[config.mk]
export PLATFORM = asap7
export DESIGN_NAME = uart_tx_serializer
export DESIGN_NICKNAME = d
export VERILOG_FILES = /design/src/rtl/uart_tx_serializer.sv
export SDC_FILE = /design/constraint.sdc
export NUM_CORES = 1
export LEC_CHECK = 0
export BUFFER_PORTS_ARGS = -buffer_cell BUFx4_ASAP7_75t_R
export CORE_AREA = 1 1 6.3 6.5
export CORNER = TC
export DETAILED_ROUTE_END_ITERATION = 8
export DIE_AREA = 0 0 7.3 7.5
export PLACE_DENSITY = 0.8
export RECOVER_POWER = 50
export REMOVE_ABC_BUFFERS = 1
export SETUP_SLACK_MARGIN = 40.0
export SYNTH_ARGS = -nofsm -noshare
export SYNTH_HDL_FRONTEND = slang
export SYNTH_SLANG_ARGS = --single-unit
[constraint.sdc]
# times in ps, capacitances in fF
create_clock -name clk -period 310 [get_ports clk]
set_clock_uncertainty 20 [all_clocks]
set_input_delay 15.5 -clock clk [delete_from_list [all_inputs] [get_ports clk]]
set_output_delay 15.5 -clock clk [all_outputs]
set_load 2 [all_outputs]
[src/rtl/uart_tx_serializer.sv]
// UART transmit serializer: one bit per clk, start / LSB-first data / optional parity / stop.
// Optional macro UART_TX_TWO_STOP_EN selects two stop bits instead of one.
//
// state  | meaning
// IDLE   | line high, ready for a request
// START  | start bit (0) on the line
// DATA   | data bits on the line, LSB first
// PARITY | parity bit on the line
// STOP   | stop bit(s) on the line; last stop cycle can accept the next frame
module uart_tx_serializer #(
  parameter int frame_data = 8,
  parameter int bit_cnt_w  = 4
) (
  input  logic                  clk,
  input  logic                  rst,
  input  logic [frame_data-1:0] p_data,
  input  logic                  data_valid,
  input  logic                  par_en,
  input  logic                  par_typ,
  output logic                  tx_out,
  output logic                  busy
);

  typedef enum logic [2:0] {
    IDLE   = 3'd0,
    START  = 3'd1,
    DATA   = 3'd2,
    PARITY = 3'd3,
    STOP   = 3'd4
  } state_t;

  localparam logic [bit_cnt_w-1:0] LAST_BIT = bit_cnt_w'(frame_data - 1);

  state_t                state_q, state_d;
  logic                  tx_q, tx_d;
  logic                  busy_q, busy_d;
  logic [frame_data-1:0] shreg_q, shreg_d;
  logic [bit_cnt_w-1:0]  cnt_q, cnt_d;
  logic                  par_en_q, par_en_d;
  logic                  par_typ_q, par_typ_d;
  logic                  par_acc_q, par_acc_d;
  logic                  stop_last;
  logic                  accept;

`ifdef UART_TX_TWO_STOP_EN
  logic stop_cnt_q, stop_cnt_d;

  always_ff @(posedge clk or negedge rst) begin
    if (!rst) stop_cnt_q <= 1'b0;
    else      stop_cnt_q <= stop_cnt_d;
  end

  assign stop_last = stop_cnt_q;
`else
  assign stop_last = 1'b1;
`endif

  assign accept = data_valid && ((state_q == IDLE) || ((state_q == STOP) && stop_last));

  always_ff @(posedge clk or negedge rst) begin
    if (!rst) begin
      state_q   <= IDLE;
      tx_q      <= 1'b1;
      busy_q    <= 1'b0;
      shreg_q   <= '0;
      cnt_q     <= '0;
      par_en_q  <= 1'b0;
      par_typ_q <= 1'b0;
      par_acc_q <= 1'b0;
    end else begin
      state_q   <= state_d;
      tx_q      <= tx_d;
      busy_q    <= busy_d;
      shreg_q   <= shreg_d;
      cnt_q     <= cnt_d;
      par_en_q  <= par_en_d;
      par_typ_q <= par_typ_d;
      par_acc_q <= par_acc_d;
    end
  end

  always_comb begin
    state_d   = state_q;
    tx_d      = tx_q;
    busy_d    = busy_q;
    shreg_d   = shreg_q;
    cnt_d     = cnt_q;
    par_en_d  = par_en_q;
    par_typ_d = par_typ_q;
    par_acc_d = par_acc_q;
`ifdef UART_TX_TWO_STOP_EN
    stop_cnt_d = stop_cnt_q;
`endif

    if (accept) begin
      state_d   = START;
      tx_d      = 1'b0;
      busy_d    = 1'b1;
      shreg_d   = p_data;
      cnt_d     = '0;
      par_en_d  = par_en;
      par_typ_d = par_typ;
      par_acc_d = 1'b0;
`ifdef UART_TX_TWO_STOP_EN
      stop_cnt_d = 1'b0;
`endif
    end else begin
      case (state_q)
        START: begin
          state_d   = DATA;
          tx_d      = shreg_q[0];
          par_acc_d = par_acc_q ^ shreg_q[0];
          shreg_d   = shreg_q >> 1;
          cnt_d     = '0;
        end
        DATA: begin
          if (cnt_q == LAST_BIT) begin
            // par_acc_q already folds in every data bit that went out
            if (par_en_q) begin
              state_d = PARITY;
              tx_d    = par_acc_q ^ par_typ_q;
            end else begin
              state_d = STOP;
              tx_d    = 1'b1;
            end
          end else begin
            tx_d      = shreg_q[0];
            par_acc_d = par_acc_q ^ shreg_q[0];
            shreg_d   = shreg_q >> 1;
            cnt_d     = cnt_q + bit_cnt_w'(1);
          end
        end
        PARITY: begin
          state_d = STOP;
          tx_d    = 1'b1;
        end
        STOP: begin
          tx_d = 1'b1;
          if (stop_last) begin
            state_d = IDLE;
            busy_d  = 1'b0;
          end
`ifdef UART_TX_TWO_STOP_EN
          else begin
            stop_cnt_d = 1'b1;
          end
`endif
        end
        default: begin
          state_d = IDLE;
          tx_d    = 1'b1;
          busy_d  = 1'b0;
        end
      endcase
    end
  end

  assign tx_out = tx_q;
  assign busy   = busy_q;

endmodule

Word-level counts from Yosys, hierarchy flattened
Cells that the tools add are included.
{"block": "word_totals", "regBits": 20, "in_bits": 13, "out_inout_bits": 2, "word_cells": 44}
{"block": "op_classes", "add_sub_neg": 1, "n_eq_ne": 8, "n_mux": 19, "n_bitwise": 2, "n_reduce_logical": 6}
{"op": "$mux 8", "n": 2}
{"op": "$pmux 8 s2", "n": 1}
{"op": "$mux 3", "n": 3}
{"op": "$pmux 3 s3", "n": 1}
{"op": "$mux 4", "n": 2}
{"op": "$pmux 4 s2", "n": 1}
{"op": "$mux 1", "n": 7}
{"op": "$eq 3x2->1 const B", "n": 2}
{"op": "$ne 3x3->1 const B", "n": 2}
{"op": "$add 4x1->4 const B", "n": 1}
{"op": "$eq 4x3->1 const B", "n": 1}
{"op": "$pmux 1 s2", "n": 2}
{"op": "$eq 3x1->1 const B", "n": 1}
{"op": "$eq 3x3->1 const B", "n": 1}
{"op": "$logic_not 3->1", "n": 1}
{"op": "$reduce_bool 3->1", "n": 1}
{"op": "$reduce_or 3->1", "n": 1}
{"op": "$ne 2x1->1 const B", "n": 1}
{"op": "$reduce_and 2->1", "n": 1}
{"op": "$xor 1x1->1", "n": 2}
{"op": "$logic_and 1x1->1", "n": 1}
{"op": "$logic_or 1x1->1", "n": 1}

Depth between registers and ports, before layout
Gate-level depths: netlist of run 1.
{"block": "logic_depth", "ltp_word": 5, "ltp_mapped": 6, "mapped_depth_nobuf": 5}

Worst setup path before layout of run 1
OpenSTA, ideal clock, no wires.
{"block": "synth_path", "kind": "reg2reg", "start": "register state_q[0]", "end": "register shreg_q[1]", "setup_time_ps": 8.5, "arrival_ps": 231.1, "slack_ps": 50.4, "path_stages_with_launch": 7, "path_cell_list": "DFFASRHQNx1 -> INVx3 -> OR3x2 -> OA21x2 -> BUFx6f -> OR3x1 -> OA211x2"}
{"block": "synth_between", "elab_chain_cells": 5, "elab_cells_between_ends": 11, "classes_between": "eq/ne (4); mux (2); reduce/logical (5)"}
{"item": "start, declared", "line": "34", "text": "state_t state_q, state_d;"}
{"item": "start signal, assigned", "line": "71", "text": "state_q <= state_d;"}
{"item": "$eq 3x3->1 or $logic_not 3->1 (tied branches)", "line": "58", "text": "assign accept = data_valid && ((state_q == IDLE) || ((state_q == STOP) && stop_last));"}
{"item": "$logic_or 1x1->1", "line": "58"}
{"item": "$logic_and 1x1->1", "line": "58"}
{"item": "$ne 3x3->1 (no source line) or $reduce_bool 3->1 (tied branches)"}
{"item": "$reduce_and 2->1 (no source line)"}
{"item": "end signal, assigned", "line": "74", "text": "shreg_q <= shreg_d;"}
{"item": "end, declared", "line": "37", "text": "logic [frame_data-1:0] shreg_q, shreg_d;"}
Several ways; a longest one is shown, not always the timed one.
A chain may end at the register's enable or synchronous reset.

Worst setup path after layout of run 1
{"block": "layout_path", "start": "register cnt_q[0]", "end": "register par_acc_q"}
{"block": "layout_between", "elab_chain_cells": 3}
{"item": "start, declared", "line": "38", "text": "logic [bit_cnt_w-1:0] cnt_q, cnt_d;"}
{"item": "start signal, assigned", "line": "75", "text": "cnt_q <= cnt_d;"}
{"item": "$eq 4x3->1", "line": "117", "text": "if (cnt_q == LAST_BIT) begin"}
{"item": "$ne 3x3->1 (no source line)"}
{"item": "$reduce_and 2->1 (no source line)"}
{"item": "end signal, assigned", "line": "78", "text": "par_acc_q <= par_acc_d;"}
{"item": "end, declared", "line": "41", "text": "logic par_acc_q, par_acc_d;"}
No other way between the ends.

==> results of run 1 <==
==> state kept, by name (all words and copies together) (netlist names) <==
register,cells
cnt_q,4
par_en_q,1
shreg_q,8
tx_out,1
par_typ_q,1
state_q,3
busy,1
par_acc_q,1
==> cell type report <==
type / instances / share of cell area [%]
Clock buffer: 4 / 1.95
Timing Repair Buffer: 38 / 15.9
Tap cell: 40 / 5.76
Multi-Input combinational cell: 62 / 30.8
Inverter: 17 / 3.82
Sequential cell: 20 / 37.5
Tie cell: 20 / 4.32
==> logic make-up after synthesis <==
group           Yosys count  synth area share [%]
compound gates           33                  24.0
simple gates             28                  16.4
other cells               1                 0.292
flops                    20                  50.5
xor+xnor                  1                  1.07
buf+inv                  21                  7.68
==> power breakdown <==
| part | switching [mW] | total (mW) | internal [mW] |
|---|---|---|---|
| combinational | 0.103 | 0.220 | 0.117 |
| clock | 0.0228 | 0.0436 | 0.0208 |
| sequential | 0.0270 | 0.150 | 0.123 |
==> metal layers <==
| layer | vias up | wire length (µm) |
|---|---|---|
| M3 | 61 | 143 |
| M1 | 443 | - |
| M2 | 610 | 85 |
| M4 | 16 | 22 |
| M7 | - | 0 |
| M6 | 0 | 0 |
| M5 | 0 | 11 |
==> final timing paths <==
| path | end | cells after the start |
|---|---|---|
| worst max register to register | par_acc_q$_DFFE_PN0P_ | 5 |
| worst min register to register | cnt_q[3]$_DFFE_PN0P_ | 2 |
| worst min-delay path | shreg_q[2]$_DFFE_PN0P_ | 5 |
| worst max-delay path | par_acc_q$_DFFE_PN0P_ | 5 |
| max in group asynchronous | tx_out$_DFF_PN1_ | 4 |
| min in group asynchronous | cnt_q[2]$_DFFE_PN0P_ | 4 |
==> per-stage QoR <==
step	power (mW)	cell area, µm²	hold WS (ps)	utilization (%)	worst slack, ps
2_1_floorplan	0.331	15.5	-31.2	-	37.6
3_3_place_gp	0.363	18.3	5.87	64.7	53.9
3_5_place_dp	0.367	18.3	6.33	64.7	50.9
4_1_cts	0.414	20.2	0.0724	71.3	48.5
5_1_grt	0.431	20.2	1.43	71.5	40.0
6_report	0.414	20.2	3.07	71.5	46.6
==> placed cells by master, fill, tap and decap left out <==
cell         count
OR2x2            4
BUFx2           24
BUFx4           14
AND2x2           2
BUFx8            1
BUFx3            3
AOI211x1         2
AO22x1           1
XNOR2x2          1
OR3x1            5
AO21x1          16
DFFASRHQNx1     20
OAI21x1          2
OA21x2           4
INVx1           16
AND3x1          10
NOR2x1           5
INVx3            1
NAND2x1          1
OR3x2            1
AOI22x1          4
TIEHIx1         20
OA22x2           1
OA211x2          3
==> worst reg2reg max path: stages (launching register included) <==
cell and delay [ps]:
DFFASRHQNx1 76, NOR2x1 20, AND3x1 42, OA21x2 43
OR3x1 24, AND3x1 24
==> out/results.txt, run 1 <==
Core ar. - 28.3 µm²
start point of the critical path - cnt_q[0]$_DFFE_PN0P_
Final min period - 263 ps
CP most frequent cell - AND3x1
WP data required - 321 ps
Peak Freq - 3.80 GHz
clk slew on worst S/H paths - 35 ps
Initial DRC Count - 37
vias post-DR - 1130
net count of the finished layout - 175
Avg Vias per Cell - 5.62
Die Y - 7.50 µm
Setup violations, final - 0
count of input and output buffers - 14
Synth top cells by count - DFFASRHQNx1 (20), AO21x1 (16), INVx1 (16)
kind of end point of the critical path - flop
asr flop ratio synth - 100%
critical path's slowest cell - DFFASRHQNx1
slowest stage delay, CP - 76 ps
Yosys reg bits - 20
# rows - 20
Clock Tree Buf Depth - 2
largest area contributor in the netlist - DFFASRHQNx1
Final Cycle Share - 85.0%
CTS tree - built
FILL cells - 149
Avg Synthesized Cell Area - 0.144 µm²
final WL - 262 µm
die width - 7.30 µm
fraction of layout cells with a size suffix above 1 - 36.6%
worst path bufs/invs - 0
hold-fix buffer count after cts - 20
VDD IR max - 10.4 mV
grt ovf - 0
I/O pins - 15
HP Class - in -> reg
most used routing layer - M2
most frequent cell after synthesis - DFFASRHQNx1
M3 GRT Util - 13.2%
RSZ-0062 raised after global routing - no
Synth Cell Area - 15.0 µm²
RR Startpoint - cnt_q[0]$_DFFE_PN0P_
CTS Buf Count - 3
Pwr Density - 20500 nW/µm²
status - finished clean
Yosys warning count - 1
GR Layer Usage M2 - 13.5%
Setup Buffers After CTS - 0
Tot GR Track Use - 6.42%
leak pwr - 13.0 nW
H-tree Lvls - 1
Yosys top cell area share - 50.5%
Slew Viols, Final - 0
Post-Synthesis Cells - 104
M4 Use GR - 2.06%
Routed WL per cell - 1.30 µm
final antenna-violating net count - 0
WP data arrival - 274 ps
largest net degree at the start of global routing - 21
Clk Latency, worst-skew pair - 47 ps
Total Neg Setup Slack - 0 ps
number of global-route vias before repair - 1086
Hold Fails Final Rpt - 0
cts repair resizes - 0
register area - 7.58 µm²
Netlist cell types - 23
Rel. slew slack - 72.2%
Die ar. - 54.8 µm²
initial cell density of the core - 53.0%
crit path cell chain - NOR2x1 > AND3x1 > OA21x2 > OR3x1 > AND3x1
first-pass GRT wire length - 445 µm
Reg2Reg Setup Slack - 47 ps
Synth area leaders - DFFASRHQNx1 (51%), AO21x1 (9.3%), AND3x1 (5.8%), INVx1 (4.7%), AOI22x1 (3.9%)
Max FO, Critical Path - 9
DRC Markers - 0
clock sink total - 20
hold_sp - p_data[2]
Finished Layout Cells - 201
Root Buffer Master - BUFx2
sequential area share after synthesis - 50.5%
diode count - 0
area of the multi-input gates - 6.23 µm²
top_reg_cell synth - DFFASRHQNx1
Area Overhead vs Synth - 34.9%
max-cap viol count - 0
dpl hpwl - 191 µm
Worst Max-Slew Pin Slew - 88.8 ps
Pre-antenna DRT Iters - 2
Crit Path Class - reg -> reg
routability cong. - 0.469
placed cell count - 176
CP Launch Type - flop
Crit path max-delay family - simple AND/OR/NAND/NOR gates
Note: power is estimated with default switching activity, not from simulation.
==> inputs of run 2 (changes only) <==
- ABC_AREA: default -> 1
- CORE_AREA: 1 1 6.3 6.5 -> 1 1 7.1 7.3
- DIE_AREA: 0 0 7.3 7.5 -> 0 0 8.1 8.3
- PLACE_DENSITY: 0.8 -> 0.81
- clock period: 310 -> 275 ps (I/O delays scaled with it)
==> out/results.txt, run 2 <==
Hold Fails Final Rpt - 1
WP data arrival - 249 ps
Clock Tree Buf Depth - 2
Slew Viols, Final - 0
HP Class - in -> reg
Worst Max-Slew Pin Slew - 88.9 ps
# rows - 23
slowest stage delay, CP - 72 ps
Hold Crit Depth - 6
Synth area leaders - DFFASRHQNx1 (37%), OAI21x1 (16%), NAND2x2 (9.2%), NAND3x1 (6.2%), INVx1 (5.1%)
Reg2Reg Setup Slack - 37 ps
Core ar. - 37.6 µm²
sequential area share after synthesis - 36.8%
DRC Markers - 0
CTS Buf Count - 3
crit path cell chain - INVx2 > NOR2x1 > OAI21x1 > BUFx6f > NAND3x1 > NAND2x2
routability cong. - 0.465
Min Hold Slack - -0.556 ps
Final min period - 238 ps
Avg Synthesized Cell Area - 0.146 µm²
leak pwr - 19.9 nW
RSZ-0062 raised after global routing - yes
fraction of layout cells with a size suffix above 1 - 42.1%
clk slew on worst S/H paths - 34 ps
max-cap viol count - 0
Synth Cell Area - 20.6 µm²
Crit path max-delay family - flip-flops
status - finished, violations left
hold_sp - p_data[0]
vias post-DR - 1445
Pre-antenna DRT Iters - 2
Setup WS pre-CTS - -3.61 ps
Post-Place Cell Area - 23.6 µm²
commonest non-fill, non-tap cell in the layout - OAI21x1
register area - 7.58 µm²
H-tree Lvls - 1
final WL - 375 µm
kind of end point of the critical path - flop
final antenna-violating net count - 0
Initial DRC Count - 5
initial cell density of the core - 54.9%
most frequent cells in the layout - OAI21x1 (28), INVx1 (23), BUFx2 (23), DFFASRHQNx1 (20), TIEHIx1 (20)
die width - 8.10 µm
Die Y - 8.30 µm
Setup violations, final - 0
biggest regs - shreg_q: 8 flops, cnt_q: 4 flops, state_q: 3 flops
Root Buffer Master - BUFx2
first-pass GRT wire length - 627 µm
Peak Freq - 4.20 GHz
critical path's slowest cell - DFFASRHQNx1
Final Cycle Share - 86.6%
post-route cell area - 27.5 µm²
Setup WS post-layout - 36.9 ps
Tot GR Track Use - 7.29%
Yosys warning count - 1
FILL cells - 169
dpl hpwl - 244 µm
Top reg by flops - shreg_q
Clk Latency, worst-skew pair - 46 ps
Routed WL per cell - 1.44 µm
overall power - 0.612 mW
worst r2r dst - shreg_q[6]$_DFFE_PN0P_
clock sink total - 20
Yosys reg bits - 20
area of the multi-input gates - 11.0 µm²
Area Overhead vs Synth - 33.3%
final core utilization - 73.2%
Yosys top cell area share - 36.8%
grt ovf - 0
Largest register FFs - 8
largest net degree at the start of global routing - 21
CP Launch Type - flop
Netlist cell types - 26
RR Startpoint - state_q[2]$_DFFE_PN0P_
worst path bufs/invs - 2
Avg Vias per Cell - 5.56
top_reg_cell synth - DFFASRHQNx1
CTS tree - built
I/O pins - 15
Rel. slew slack - 72.2%
net count of the finished layout - 229
most frequent cell after synthesis - OAI21x1
Crit Path Class - reg -> reg
hold endpoint - shreg_q[0]$_DFFE_PN0P_
diode count - 0
number of global-route vias before repair - 1417
Synth top cells by count - OAI21x1 (28), INVx1 (24), DFFASRHQNx1 (20)
count of input and output buffers - 14
Post-Synthesis Cells - 141
failing checks - negative hold slack
Pwr Density - 22300 nW/µm²
r2r worst-path depth - 6
WP data required - 286 ps
Die ar. - 67.2 µm²
asr flop ratio synth - 100%
VDD IR max - 7.96 mV
largest area contributor in the netlist - DFFASRHQNx1
Max FO, Critical Path - 7
[run 2: logic make-up (layout without fill, tap and decap cells)]
group                     count (synthesis)  count (layout)  share of synthesized area, %
AOI/OAI and AO/OA                        36              36                          19.7
and+or+nand+nor                          48              49                          29.8
xor gates and xnor gates                  3               3                          2.33
buffers and inverters                    33              86                          11.1
DFF                                      20              20                          36.8
other                                     1              20                         0.212
[run 2: repair_timing]
| item | CTS | global route |
|---|---|---|
| endpoints found under the setup margin | 20 | 15 |
| hold buffers | 20 | 0 |
| resized for setup | 8 | 4 |
| pin swaps | 6 | 1 |
| setup buffers | 14 | 3 |
| cloned | 1 | 1 |
| hold endpoints to repair | 31 | 0 |
[run 2: worst register-to-register path: cells and delay by family (launching register included)]
kind	cells	stage delay [ps]
AND/OR/NAND/NOR	3	57
buffers and inverters	2	54
flip-flops	1	72
AO/OA/AOI/OAI	1	20
[run 2: worst max-delay path by stage]
stage                                      start  cells after the start  slack, ps                endpoint
final                     state_q[2]$_DFFE_PN0P_                      6         37  shreg_q[6]$_DFFE_PN0P_
after global routing      state_q[0]$_DFFE_PN0P_                      7         30        tx_out$_DFF_PN1_
after CTS                 state_q[2]$_DFFE_PN0P_                      6         39  shreg_q[3]$_DFFE_PN0P_
after detailed placement  state_q[0]$_DFFE_PN0P_                      5         -4    cnt_q[3]$_DFFE_PN0P_
after global placement    state_q[0]$_DFFE_PN0P_                      5       0.03    cnt_q[3]$_DFFE_PN0P_
after floorplan           state_q[0]$_DFFE_PN0P_                      4        -17    cnt_q[2]$_DFFE_PN0P_
[run 2: stage by stage]
stage | hold WS, ps | setup TNS, ps | instances
5_1_grt | 0.898 | 0 | 260
3_3_place_gp | 4.39 | 0 | 218
3_5_place_dp | 4.50 | -15.5 | 218
2_1_floorplan | -32.9 | -168 | 155
6_report | -0.556 | 0 | 260
4_1_cts | 0.469 | 0 | 256
[run 2: power by group]
group          switching (mW)  internal, mW
clock network          0.0254        0.0114
logic                   0.243         0.184
registers              0.0207         0.128
[run 2: routing by layer]
metal / track usage [%] / vias up / routed length [µm]
M1: - / 566 / -
M3: 16.2 / 65 / 204
M6: 0 / 0 / 0
M7: 0 / - / 0
M4: 1.59 / 8 / 28
M2: 15.9 / 806 / 136
M5: 1.58 / 0 / 6
[run 2: layout make-up]
class | instances | share of cell area (%)
Clock buffer | 3 | 0.796
Inverter | 28 | 5.09
Multi-Input combinational cell | 88 | 39.9
Sequential cell | 20 | 27.6
Tap cell | 46 | 4.88
Tie cell | 20 | 3.18
Timing Repair Buffer | 55 | 18.6
